**src/rtl/alu_scheduler.sv**
```systemverilog
// Round-robin front end for a single shared registered ALU: accepts one command at a time,
// holds the ALU inputs for ALU_LATENCY edges, captures the result and returns it tagged.
module alu_scheduler #(
  parameter int ALU_LATENCY = 1
) (
  input  logic       clock,
  input  logic       reset_n,
  input  logic [1:0] req_valid,
  output logic [1:0] req_ready,
  input  logic [3:0] req_a0,
  input  logic [3:0] req_b0,
  input  logic [2:0] req_s0,
  input  logic [3:0] req_a1,
  input  logic [3:0] req_b1,
  input  logic [2:0] req_s1,
  output logic [3:0] alu_a,
  output logic [3:0] alu_b,
  output logic [2:0] alu_s,
  input  logic [7:0] alu_o,
  output logic       rsp_valid,
  input  logic       rsp_ready,
  output logic       rsp_id,
  output logic [7:0] rsp_data,
  output logic       busy,
  output logic [7:0] op_count
);

  localparam logic [2:0] LAT = 3'(ALU_LATENCY);

  typedef enum logic [1:0] {IDLE, EXEC, RESP} state_t;

  typedef struct packed {
    logic [3:0] a;
    logic [3:0] b;
    logic [2:0] s;
  } cmd_t;

  state_t     state;
  logic [2:0] cnt;
  logic       last_grant;
  logic       grant;
  cmd_t [1:0] cmd;

  assign cmd[0] = {req_a0, req_b0, req_s0};
  assign cmd[1] = {req_a1, req_b1, req_s1};

  // On a tie the requester not served last wins; otherwise whichever one is valid.
  assign grant = (&req_valid) ? ~last_grant : req_valid[1];

  always_comb begin
    req_ready = '0;
    if (reset_n && state == IDLE)
      req_ready = req_valid & (grant ? 2'b10 : 2'b01);
  end

  always_ff @(posedge clock or negedge reset_n) begin
    if (!reset_n) begin
      state      <= IDLE;
      cnt        <= '0;
      last_grant <= 1'b1;
      alu_a      <= '0;
      alu_b      <= '0;
      alu_s      <= '0;
      rsp_valid  <= 1'b0;
      rsp_id     <= 1'b0;
      rsp_data   <= '0;
      busy       <= 1'b0;
      op_count   <= '0;
    end else begin
      case (state)
        IDLE: if (|req_ready) begin
          last_grant <= grant;
          rsp_id     <= grant;
          alu_a      <= cmd[grant].a;
          alu_b      <= cmd[grant].b;
          alu_s      <= cmd[grant].s;
          cnt        <= '0;
          busy       <= 1'b1;
          state      <= EXEC;
        end
        EXEC: begin
          cnt <= cnt + 3'd1;
          // alu_o is only trusted on this edge; inputs have been stable for LAT edges.
          if (cnt == LAT) begin
            rsp_data  <= alu_o;
            rsp_valid <= 1'b1;
            state     <= RESP;
          end
        end
        RESP: if (rsp_ready) begin
          rsp_valid <= 1'b0;
          op_count  <= op_count + 8'd1;
          busy      <= 1'b0;
          state     <= IDLE;
        end
        default: begin
          busy  <= 1'b0;
          state <= IDLE;
        end
      endcase
    end
  end

endmodule

```
**config.mk**
```make
export PLATFORM = asap7
export DESIGN_NAME = alu_scheduler
export DESIGN_NICKNAME = d
export VERILOG_FILES = /design/src/rtl/alu_scheduler.sv
export SDC_FILE = /design/constraint.sdc
export NUM_CORES = 1
export LEC_CHECK = 0
export ABC_CLOCK_PERIOD_IN_PS = 740
export BUFFER_PORTS_ARGS = -buffer_cell BUFx3_ASAP7_75t_R
export CAP_MARGIN = 20
export CORE_UTILIZATION = 30
export CORNER = TC
export CTS_CLUSTER_SIZE = 12
export DETAILED_ROUTE_END_ITERATION = 8
export PLACE_DENSITY = 0.53
export SLEW_MARGIN = 20
export SYNTH_ARGS = -nofsm -noshare
export SYNTH_HDL_FRONTEND = slang
export SYNTH_SLANG_ARGS = --single-unit
```
**constraint.sdc**
```tcl
# times in ps, capacitances in fF
create_clock -name clock -period 740 [get_ports clock]
set_input_delay 0 -clock clock [delete_from_list [all_inputs] [get_ports clock]]
set_output_delay 0 -clock clock [all_outputs]
set_load 5 [all_outputs]
```
==> load_flow_metrics.sql, run 1 <==
INSERT INTO impl_metrics (metric_group, metric, value, unit) VALUES
('floorplanning', 'row_count', '34', ''),
('timing', 'setup-tns-final', '0', 'ps'),
('setup_path', 'cp.arrival', '373', 'ps'),
('floorplanning', 'boundaryPins', '67', ''),
('timing', 'setup_repair_after_global_routing_missed_its_margin', 'false', ''),
('route', 'wl_on_m2', '227', 'um'),
('route', 'topRoutingLayerUsed', 'M5', ''),
('timing', 'final.period_utilization', '44.0', '%'),
('power', 'power.ir.vdd_worst', '2.15', 'mV'),
('grt', 'grt_max_degree', '37', ''),
('route', 'ant_nets', '0', ''),
('setup_path', 'critical_path_peak_fanout', '27', ''),
('synth', 'ys.warnings.count', '1', ''),
('synth', 'post_synth_instance_area', '27.2', 'um2'),
('timing', 'timing.fmax', '3.07', 'GHz'),
('hold_path', 'min-delay-path-class', 'primary input to flip-flop', ''),
('cells_and_area', 'drive_gt1_share', '49.6', '%'),
('setup_path', 'critPathKind', 'flip-flop to flip-flop', ''),
('clock_network', 'clock_tree.htree_level_count', '2', ''),
('placement', 'dpl_worst_slack', '420', 'ps'),
('synth', 'syn_avg_cell_area', '0.142', 'um2'),
('timing', 'relSlewSlack', '28.9', '%'),
('hold_path', 'worst_hold_path.num_cells', '4', ''),
('outcome', 'status', 'complete, no violations', ''),
('synth', 'synthesized_instance_count', '191', ''),
('route', 'dr.pass1.iters', '3', ''),
('clock_network', 'post_cts_resize_count', '0', ''),
('placement', 'dpl.hpwl', '397', 'um'),
('route', 'm3_length', '255', 'um'),
('cells_and_area', 'area_growth', '47.9', '%'),
('synth', 'synth_top_area_share', '50.2', '%'),
('clock_network', 'cts_tree', 'built', ''),
('setup_path', 'cp-end-kind', 'flip-flop', ''),
('floorplanning', 'core_area', '86.8', 'um2'),
('timing', 'final.setup.worst_slack', '415', 'ps'),
('grt', 'grt_pass1_vias', '2170', ''),
('hold_path', 'hold_path_end', 'rsp_valid', ''),
('synth', 'ys_seq_area_share', '50.2', '%'),
('placement', 'io_buffer_count', '66', ''),
('clock_network', 'cts_inserted_buffers', '5', ''),
('setup_path', 'worstSetupStartpointType', 'flip-flop', ''),
('route', 'detail_route.vias_per_cell', '5.23', ''),
('power', 'power_per_cell_area', '8870', 'nW/um2'),
('synth', 'synthTopCellsByArea', 'DFFASRHQNx1_ASAP7_75t_R (50%), OA21x2_ASAP7_75t_R (7.5%), NAND2x1_ASAP7_75t_R (6.8%)', ''),
('hold_path', 'hold_path_startpoint', 'rsp_ready', ''),
('timing', 'final_max_slew_viol_count', '0', ''),
('cells_and_area', 'number_of_inserted_diodes', '0', ''),
('setup_path', 'worst_r2r_endpoint', 'cnt[2]', ''),
('setup_path', 'timing.reg2reg.setup_slack', '415', 'ps'),
('grt', 'grt_pass1_wl', '972', 'um'),
('synth', 'ys_types', '24', ''),
('route', 'wl_per_cell', '1.40', 'um'),
('route', 'drt_iter0_drc', '67', ''),
('setup_path', 'worstReg2RegStart', 'state[1]', ''),
('floorplanning', 'fp.dieArea', '133', 'um2'),
('cells_and_area', 'final_net_count', '378', ''),
('timing', 'clock-skew-final', '4.81', 'ps'),
('timing', 'finalHoldViolCount', '0', ''),
('floorplanning', 'dieHeight', '11.5', 'um'),
('flow_run', 'max_capacitance_violation_total', '0', ''),
('route', 'drc_violations_left', '0', ''),
('setup_path', 'worstPathRequired', '788', 'ps'),
('floorplanning', 'initial_core_util', '31.3', '%'),
('setup_path', 'reg2regPathDepth', '4', ''),
('route', 'routed_wirelength', '574', 'um'),
('synth', 'synth_largest_area_cell', 'DFFASRHQNx1_ASAP7_75t_R', ''),
('grt', 'remaining_overflow_grt', '0', ''),
('floorplanning', 'die_x_extent', '11.5', 'um'),
('clock_network', 'clock-root-buffer', 'BUFx2_ASAP7_75t_R', ''),
('power', 'static-leakage-power', '28.2', 'nW'),
('route', 'routed-wl-m4', '70', 'um'),
('route', 'routed-via-count', '2149', ''),
('clock_network', 'worst_skew_pair.late_latency', '51', 'ps'),
('timing', 'final_report_setup_violation_count', '0', ''),
('grt', 'grtUsageTotal', '5.53', '%'),
('clock_network', 'clkTransAtPathRegs', '31', 'ps'),
('timing', 'period_needed', '325', 'ps'),
('clock_network', 'cts_buffer_depth', '2', ''),
('placement', 'finalWeightedCongestion', '0.537', ''),
('synth', 'ys_seq_elements', '36', ''),
('clock_network', 'cts_num_sinks', '36', ''),
('timing', 'timing_worst_slew_pin_value', '228', 'ps');
[worst max path at each step]
stage / start / end / slack, ps
floorplan: state[1] / op_count[6] / 495
global placement: state[1] / cnt[2] / 425
detailed placement: state[1] / cnt[2] / 420
CTS: state[1] / cnt[2] / 416
global route: state[1] / cnt[2] / 404
finish: state[1] / cnt[2] / 415
[state kept, by name, summed over array words and instances (netlist names)]
signal	flops
state	2
alu_a	4
rsp_id	1
last_grant	1
op_count	8
cnt	3
alu_b	4
busy	1
rsp_data	8
alu_s	3
rsp_valid	1
[cells by family after synthesis]
logic type,synth area share (%)
compound gates,20.9
xor+xnor,4.29
buf+inv,9.66
flops,50.2
simple gates,14.7
other cells,0.161
[Yosys cell counts]
master and instances:
AND2x2_ASAP7_75t_R 4, OA211x2_ASAP7_75t_R 11, XNOR2x1_ASAP7_75t_R 3, OA21x2_ASAP7_75t_R 20
BUFx3_ASAP7_75t_R 4, INVx1_ASAP7_75t_R 37, XNOR2x2_ASAP7_75t_R 4, OAI21x1_ASAP7_75t_R 6
DFFASRHQNx1_ASAP7_75t_R 36, TIEHIx1_ASAP7_75t_R 1, BUFx2_ASAP7_75t_R 4, BUFx6f_ASAP7_75t_R 2
NAND2x1_ASAP7_75t_R 21, AND4x1_ASAP7_75t_R 1, OR5x1_ASAP7_75t_R 4, INVx3_ASAP7_75t_R 1
AO32x1_ASAP7_75t_R 1, OR4x1_ASAP7_75t_R 1, NOR2x1_ASAP7_75t_R 1, OR2x2_ASAP7_75t_R 3
AND3x1_ASAP7_75t_R 7, OR3x1_ASAP7_75t_R 2, AOI21x1_ASAP7_75t_R 2, AO21x1_ASAP7_75t_R 15
[final cells by class]
class                           count  area [um2]
Tap cell                           68        1.98
Multi-Input combinational cell    106        10.8
Sequential cell                    36        13.6
Tie cell                           36        1.57
Timing Repair Buffer              120        9.71
Inverter                           38        1.69
Fill cell                         489        46.6
Clock buffer                        7       0.714
[where the power goes]
group | internal, mW | total [mW] | switching, mW
clock network | 0.0159 | 0.0337 | 0.0178
registers | 0.0989 | 0.126 | 0.0274
logic | 0.0968 | 0.196 | 0.0993
total | 0.212 | 0.356 | 0.145
[cell usage in the layout (no fill, tap or decap), drive strengths merged]
| cell | instances |
|---|---|
| BUF | 127 |
| INV | 38 |
| DFFASRHQN | 36 |
| TIEHI | 36 |
| NAND2 | 21 |
| OA21 | 20 |
| AO21 | 15 |
| OA211 | 11 |
| AND3 | 7 |
| XNOR2 | 7 |
| OAI21 | 6 |
| AND2 | 4 |
| OR5 | 4 |
| OR2 | 3 |
| AOI21 | 2 |
| OR3 | 2 |
| NOR2 | 1 |
| AO32 | 1 |
| OR4 | 1 |
| AND4 | 1 |
[critical path: stages (launching register included)]
cell                     delay, ps
DFFASRHQNx1_ASAP7_75t_R         85
AND3x1_ASAP7_75t_R              57
OAI21x1_ASAP7_75t_R             91
AND2x2_ASAP7_75t_R              51
AO32x1_ASAP7_75t_R              31
[repair_timing]
item                       in CTS  in global routing
setup endpoints to repair       0                  0
setup buffers                   0                  0
hold endpoints to repair       61                  0
hold buffers                   54                  0
[per-layer routing]
layer	vias up	track usage [%]
M5	0	1.92
M6	0	0
M1	879	-
M3	125	10.5
M7	-	0
M4	23	3.68
M2	1122	11.2
[stage by stage]
stage	area (um2)	hold slack (ps)	total power [mW]	utilization (%)	instances
CTS	40.2	3.58	0.360	46.3	411
detailed placement	35.5	21.3	0.313	40.9	350
global route	40.2	2.93	0.371	46.3	411
global placement	35.5	21.9	0.312	40.9	350
floorplan	28.7	-26.7	0.265	-	226
finish	40.2	6.51	0.356	46.3	411
No activity file was read; power rests on OpenSTA's default activity.
==> run 2, diff against run 1 <==
ABC_AREA = 1   (was not set)
ABC_CLOCK_PERIOD_IN_PS = 321   (was 740)
clock period = 321 ps   (was 740 ps; I/O delays follow)
==> run 2 against run 1 <==
Combinational power increased by 100%. Utilization increased by 0.16 points. Design area decreased by 0.80%. Global-route usage increased by 0.054 points. Flip-flop and latch count unchanged. Largest power group unchanged. Non-clock buffer count unchanged. Power increased by 99%. Worst hold slack got worse by 2.4 ps. Wire length decreased by 4.2%.
==> load_flow_metrics.sql, run 2 <==
INSERT INTO impl_metrics (metric_group, metric, value, unit) VALUES
('power', 'power.ir.vdd_worst', '4.03', 'mV'),
('clock_network', 'cts_setup_buffers', '0', ''),
('clock_network', 'clkTransAtPathRegs', '34', 'ps'),
('synth', 'synthTopCellsByArea', 'DFFASRHQNx1_ASAP7_75t_R (52%), AO21x1_ASAP7_75t_R (9.9%), AND2x2_ASAP7_75t_R (7.9%)', ''),
('setup_path', 'worstSetupStartpointType', 'flip-flop', ''),
('power', 'p_clk_share', '11.1', '%'),
('cells_and_area', 'area_growth', '50.5', '%'),
('timing', 'timing_worst_slew_pin_value', '123', 'ps'),
('cells_and_area', 'mostFrequentLayoutCells', 'BUFx3_ASAP7_75t_R (68), BUFx2_ASAP7_75t_R (57), INVx1_ASAP7_75t_R (37)', ''),
('setup_path', 'timing.reg2reg.setup_slack', '40', 'ps'),
('synth', 'ys_seq_elements', '36', ''),
('floorplanning', 'initial_core_util', '30.9', '%'),
('power', 'power.switching_fraction', '40.4', '%'),
('cells_and_area', 'sequential_cell_area', '13.6', 'um2'),
('cells_and_area', 'drive_gt1_share', '49.6', '%'),
('setup_path', 'critical_path_peak_fanout', '16', ''),
('placement', 'detailed_place.area', '35.3', 'um2'),
('placement', 'finalWeightedCongestion', '0.530', ''),
('route', 'routed_wirelength', '550', 'um'),
('synth', 'syn_avg_cell_area', '0.140', 'um2'),
('clock_network', 'worst_skew_pair.late_latency', '52', 'ps'),
('cells_and_area', 'final_net_count', '380', ''),
('power', 'static-leakage-power', '29.2', 'nW'),
('clock_network', 'clock_tree.htree_level_count', '2', ''),
('setup_path', 'cp.arrival', '316', 'ps'),
('grt', 'grtUsageTotal', '5.58', '%'),
('placement', 'dpl.hpwl', '402', 'um'),
('cells_and_area', 'multiInputGateArea', '10.3', 'um2'),
('setup_path', 'worst_r2r_endpoint', 'cnt[0]', ''),
('timing', 'final.period_utilization', '87.4', '%'),
('synth', 'ys.warnings.count', '1', ''),
('synth', 'ys_seq_area_share', '51.5', '%'),
('synth', 'synth.most_common_cell', 'INVx1_ASAP7_75t_R', ''),
('timing', 'timing.fmax', '3.56', 'GHz'),
('cells_and_area', 'biggestRegsByFlops', 'op_count (8), rsp_data (8)', ''),
('power', 'pwr-share-comb', '56.3', '%'),
('clock_network', 'post_cts_hold_buffer_count', '50', ''),
('hold_path', 'hold_path_end', 'state[0]', ''),
('floorplanning', 'dieHeight', '11.4', 'um'),
('route', 'drt_iter0_drc', '19', ''),
('synth', 'synth-xor-area-share', '4.24', '%'),
('power', 'p_seq_share', '32.5', '%'),
('timing', 'finalHoldViolCount', '0', ''),
('clock_network', 'cts_tree', 'built', ''),
('timing', 'relSlewSlack', '61.4', '%'),
('clock_network', 'cts_buffer_depth', '2', ''),
('synth', 'post_synth_fa_ha_maj_area_fraction', '0', '%'),
('setup_path', 'cp-end-kind', 'flip-flop', ''),
('floorplanning', 'boundaryPins', '67', ''),
('clock_network', 'post_cts_resize_count', '0', ''),
('route', 'dr.pass1.iters', '2', ''),
('cells_and_area', 'mostFrequentLayoutCell', 'BUFx3_ASAP7_75t_R', ''),
('timing', 'final_report_setup_violation_count', '0', ''),
('synth', 'synthesized_instance_count', '189', ''),
('synth', 'main_combinational_cell_family_by_area_after_synthesis', 'simple AND/OR/NAND/NOR gates', ''),
('setup_path', 'worstReg2RegStart', 'last_grant', ''),
('grt', 'grt_pass1_wl', '900', 'um'),
('setup_path', 'critical_path.startpoint', 'last_grant', ''),
('hold_path', 'worst_hold_path.num_cells', '3', ''),
('placement', 'io_buffer_count', '66', ''),
('cells_and_area', 'postLayoutCellArea', '39.8', 'um2'),
('synth', 'synth_largest_area_cell', 'DFFASRHQNx1_ASAP7_75t_R', ''),
('setup_path', 'critPathKind', 'flip-flop to flip-flop', ''),
('floorplanning', 'fp.dieArea', '130', 'um2'),
('setup_path', 'reg2regPathDepth', '6', ''),
('power', 'power.internal', '0.423', 'mW'),
('grt', 'remaining_overflow_grt', '0', ''),
('route', 'm3_length', '257', 'um'),
('hold_path', 'hold_path_startpoint', 'req_valid[0]', ''),
('clock_network', 'cts_inserted_buffers', '5', ''),
('route', 'routed-via-count', '2071', ''),
('route', 'routed-wl-m4', '63', 'um'),
('route', 'drc_violations_left', '0', ''),
('timing', 'final_max_slew_viol_count', '0', ''),
('synth', 'post_synth_instance_area', '26.5', 'um2'),
('hold_path', 'min-delay-path-class', 'primary input to flip-flop', ''),
('synth', 'async_set_reset_flop_share_out_of_synthesis', '100', '%'),
('outcome', 'status', 'complete, no violations', ''),
('floorplanning', 'die_x_extent', '11.4', 'um'),
('timing', 'setup-tns-final', '0', 'ps'),
('cells_and_area', 'n_fill_cell', '497', ''),
('synth', 'ys_top_cells_by_count', 'INVx1_ASAP7_75t_R (37), DFFASRHQNx1_ASAP7_75t_R (36), AO21x1_ASAP7_75t_R (30)', ''),
('synth', 'ys_types', '23', ''),
('synth', 'area_fraction_in_compound_gates_after_synthesis', '16.1', '%'),
('route', 'wl_per_cell', '1.33', 'um'),
('route', 'detail_route.vias_per_cell', '5.01', ''),
('timing', 'period_needed', '281', 'ps'),
('route', 'ant_nets', '0', ''),
('grt', 'grt_pass1_vias', '2092', ''),
('route', 'wl_on_m2', '195', 'um'),
('synth', 'yosys_most_used_dff', 'DFFASRHQNx1_ASAP7_75t_R', ''),
('cells_and_area', 'number_of_inserted_diodes', '0', ''),
('floorplanning', 'row_count', '34', ''),
('timing', 'setup_repair_after_global_routing_missed_its_margin', 'false', ''),
('floorplanning', 'core_area', '85.8', 'um2'),
('clock_network', 'clock-root-buffer', 'BUFx2_ASAP7_75t_R', ''),
('power', 'total_switching_power', '0.287', 'mW'),
('synth', 'synth_top_area_share', '51.5', '%'),
('clock_network', 'cts_num_sinks', '36', ''),
('grt', 'grt_max_degree', '37', ''),
('timing', 'clock-skew-final', '5.14', 'ps'),
('setup_path', 'worstPathRequired', '356', 'ps'),
('synth', 'yosys.area_share.simple', '18.7', '%'),
('flow_run', 'max_capacitance_violation_total', '0', ''),
('power', 'power_per_cell_area', '17800', 'nW/um2');
run 2: how the worst max path moves through the flow:
stage                     endpoint  slack (ps)
after floorplan             cnt[0]          92
after global placement      cnt[0]          52
after detailed placement    cnt[0]          45
after CTS                   cnt[0]          38
after global routing        cnt[0]          25
final                       cnt[0]          40
run 2: power by group through the flow:
stage	clock network (mW)	logic, mW	registers, mW
after floorplan	0	0.295	0.233
after global placement	0	0.387	0.236
after detailed placement	0	0.389	0.235
after CTS	0.0805	0.404	0.231
after global routing	0.0848	0.420	0.234
final	0.0790	0.400	0.231
run 2: metrics by stage:
stage | hold WS [ps] | worst slack [ps] | util, % | cells | total power [mW]
2_1_floorplan | -26.7 | 92.3 | - | 224 | 0.528
3_3_place_gp | 33.8 | 52.3 | 41.2 | 354 | 0.623
3_5_place_dp | 34.0 | 45.3 | 41.2 | 354 | 0.624
4_1_cts | 0.415 | 37.9 | 46.3 | 411 | 0.716
5_1_grt | 1.38 | 24.9 | 46.5 | 413 | 0.738
6_report | 4.08 | 40.3 | 46.5 | 413 | 0.710
run 2: critical path, cell delays in order (launching register included):
cell and delay [ps]:
DFFASRHQNx1_ASAP7_75t_R 70, OAI21x1_ASAP7_75t_R 23, INVx2_ASAP7_75t_R 26, OAI21x1_ASAP7_75t_R 65, NAND2x1_ASAP7_75t_R 37, NAND2x1_ASAP7_75t_R 18
OA21x2_ASAP7_75t_R 23
run 2: cell type report:
| type | instances | share of cell area [%] |
|---|---|---|
| flip-flops and latches | 36 | 34.2 |
| multi-input cells | 105 | 25.9 |
| repair buffers | 120 | 24.4 |
| well taps | 68 | 4.98 |
| inverters | 41 | 4.65 |
| tie cells | 36 | 3.95 |
| clock buffers | 7 | 1.79 |
run 2: per-layer routing:
layer / global-route usage, % / part of all wire, %
M2: 10.8 / 35
M3: 11.1 / 47
M4: 3.39 / 11
M5: 2.15 / 6.0
M6: 0 / 0
M7: 0 / 0
run 2: kinds of logic (layout without fill, tap and decap cells):
family	after synthesis	in the layout
AOI/OAI and AO/OA	45	45
and+or+nand+nor	53	53
buffers and inverters	47	168
DFF	36	36
other	1	36
xor gates and xnor gates	7	7
==> run 3, diff against run 2 <==
ABC_AREA = not set   (was 1)
==> run 3 against run 2 <==
Flip-flop and latch count stayed put. Sequential power increased by 23%. Power grew 17%. Via count rose by 5.7%. Critical endpoint is now rsp_data[6]. Highest routed layer unchanged.
==> load_flow_metrics.sql, run 3 (synthesis results as in run 1) <==
INSERT INTO impl_metrics (metric_group, metric, value, unit) VALUES
('timing', 'final_max_slew_viol_count', '0', ''),
('cells_and_area', 'postLayoutCoreUtil', '46.9', '%'),
('route', 'dr.pass1.iters', '2', ''),
('route', 'drc_violations_left', '0', ''),
('grt', 'grt_pass1_vias', '2125', ''),
('route', 'ant_nets', '0', ''),
('setup_path', 'worstSetupStartpointType', 'flip-flop', ''),
('clock_network', 'cts_inserted_buffers', '5', ''),
('hold_path', 'min-delay-path-class', 'primary input to flip-flop', ''),
('placement', 'dpl.hpwl', '408', 'um'),
('cells_and_area', 'biggestRegsByFlops', 'op_count (8), rsp_data (8)', ''),
('cells_and_area', 'mostFrequentLayoutCell', 'BUFx3_ASAP7_75t_R', ''),
('setup_path', 'reg2regPathDepth', '6', ''),
('power', 'power.ir.vdd_worst', '4.66', 'mV'),
('timing', 'final_report_setup_violation_count', '0', ''),
('timing', 'timing_worst_slew_pin_value', '108', 'ps'),
('floorplanning', 'core_area', '86.8', 'um2'),
('cells_and_area', 'final_net_count', '383', ''),
('placement', 'dpl_worst_slack', '67.0', 'ps'),
('timing', 'period_needed', '278', 'ps'),
('setup_path', 'critPathKind', 'flip-flop to flip-flop', ''),
('grt', 'grtUsageTotal', '5.56', '%'),
('floorplanning', 'row_count', '34', ''),
('timing', 'final.setup.worst_slack', '42.7', 'ps'),
('route', 'wl_per_cell', '1.39', 'um'),
('power', 'power_per_cell_area', '20400', 'nW/um2'),
('placement', 'finalWeightedCongestion', '0.532', ''),
('cells_and_area', 'area_growth', '49.7', '%'),
('clock_network', 'cts_tree', 'built', ''),
('flow_run', 'max_capacitance_violation_total', '0', ''),
('timing', 'setup_repair_after_global_routing_missed_its_margin', 'false', ''),
('floorplanning', 'die_x_extent', '11.5', 'um'),
('cells_and_area', 'drive_gt1_share', '50.4', '%'),
('setup_path', 'critical_path_peak_fanout', '18', ''),
('route', 'drt_iter0_drc', '30', ''),
('hold_path', 'worst_hold_path.num_cells', '4', ''),
('clock_network', 'cts_num_sinks', '36', ''),
('clock_network', 'worst_skew_pair.late_latency', '52', 'ps'),
('timing', 'setup-tns-final', '0', 'ps'),
('route', 'routed_wirelength', '578', 'um'),
('clock_network', 'cts_buffer_depth', '2', ''),
('setup_path', 'cp.arrival', '314', 'ps'),
('timing', 'finalHoldViolCount', '0', ''),
('setup_path', 'worstPathRequired', '356', 'ps'),
('floorplanning', 'dieHeight', '11.5', 'um'),
('grt', 'grt_max_degree', '37', ''),
('setup_path', 'cp-end-kind', 'flip-flop', ''),
('floorplanning', 'boundaryPins', '67', ''),
('clock_network', 'clkTransAtPathRegs', '35', 'ps'),
('outcome', 'status', 'complete, no violations', ''),
('clock_network', 'clock_tree.htree_level_count', '2', ''),
('clock_network', 'clock-root-buffer', 'BUFx2_ASAP7_75t_R', ''),
('route', 'detail_route.vias_per_cell', '5.25', ''),
('power', 'static-leakage-power', '28.9', 'nW'),
('timing', 'timing.fmax', '3.59', 'GHz'),
('cells_and_area', 'mostFrequentLayoutCells', 'BUFx3_ASAP7_75t_R (70), BUFx2_ASAP7_75t_R (60), INVx1_ASAP7_75t_R (37)', ''),
('timing', 'final.period_utilization', '86.7', '%'),
('cells_and_area', 'n_fill_cell', '477', ''),
('placement', 'io_buffer_count', '66', ''),
('floorplanning', 'fp.dieArea', '133', 'um2'),
('clock_network', 'cts_setup_buffers', '0', ''),
('route', 'routed-via-count', '2189', ''),
('grt', 'grt_pass1_wl', '978', 'um'),
('timing', 'relSlewSlack', '66.4', '%'),
('floorplanning', 'initial_core_util', '31.3', '%'),
('grt', 'remaining_overflow_grt', '0', ''),
('cells_and_area', 'number_of_inserted_diodes', '0', ''),
('timing', 'clock-skew-final', '5.22', 'ps');
==> run 3: worst max-delay path, cell delays in order (launching register included) <==
cell	delay (ps)
DFFASRHQNx1_ASAP7_75t_R	87
INVx1_ASAP7_75t_R	24
OR5x1_ASAP7_75t_R	50
BUFx3_ASAP7_75t_R	37
NAND2x1_ASAP7_75t_R	19
OA21x2_ASAP7_75t_R	23
BUFx2_ASAP7_75t_R	17
==> run 3: per-stage QoR <==
step / hold slack, ps / instances / instance area, um2 / total power [mW]
floorplan: -26.7 / 226 / 28.7 / 0.612
global placement: 25.9 / 355 / 36.0 / 0.728
detailed placement: 25.9 / 355 / 36.0 / 0.729
CTS: 0.381 / 416 / 40.6 / 0.835
global route: 1.22 / 417 / 40.7 / 0.862
finish: 4.16 / 417 / 40.7 / 0.829
==> run 3: cell type report <==
type	instances	area (um2)	share of cell area [%]
tie	36	1.57	3.87
timing repair buffer	125	10.2	25.1
clock buffer	7	0.642	1.58
inverter	38	1.69	4.16
sequential	36	13.6	33.6
clock inverter	1	0.0729	0.179
tap	68	1.98	4.88
multi-input combinational	106	10.8	26.7
==> run 3: timing repair <==
item | 4_1_cts | 5_1_grt
hold buffers | 53 | 1
gates resized for setup | 0 | 0
endpoints found under the hold margin | 61 | 1
==> run 3: final timing paths <==
path | from | endpoint | slack, ps
setup / recovery | state[1] | rsp_data[6] | 43
hold / removal | rsp_ready | rsp_valid | 4
setup reg to reg | state[1] | rsp_data[6] | 43
hold reg to reg | rsp_valid | rsp_valid | 56
max in group asynchronous | reset_n | last_grant | 256
min in group asynchronous | reset_n | busy | 7
==> run 3: routing by layer <==
metal | track usage [%] | wire length [um]
M3 | 9.71 | 244
M5 | 1.51 | 18
M6 | 0 | 0
M2 | 12.8 | 249
M7 | 0 | 0
M4 | 3.53 | 66
==> run 3: where the power goes <==
part           total, mW  internal (mW)  switching [mW]  leakage, nW
registers          0.284          0.228          0.0566         6.58
clock network     0.0775         0.0332          0.0443        0.793
logic              0.467          0.229           0.238         21.5
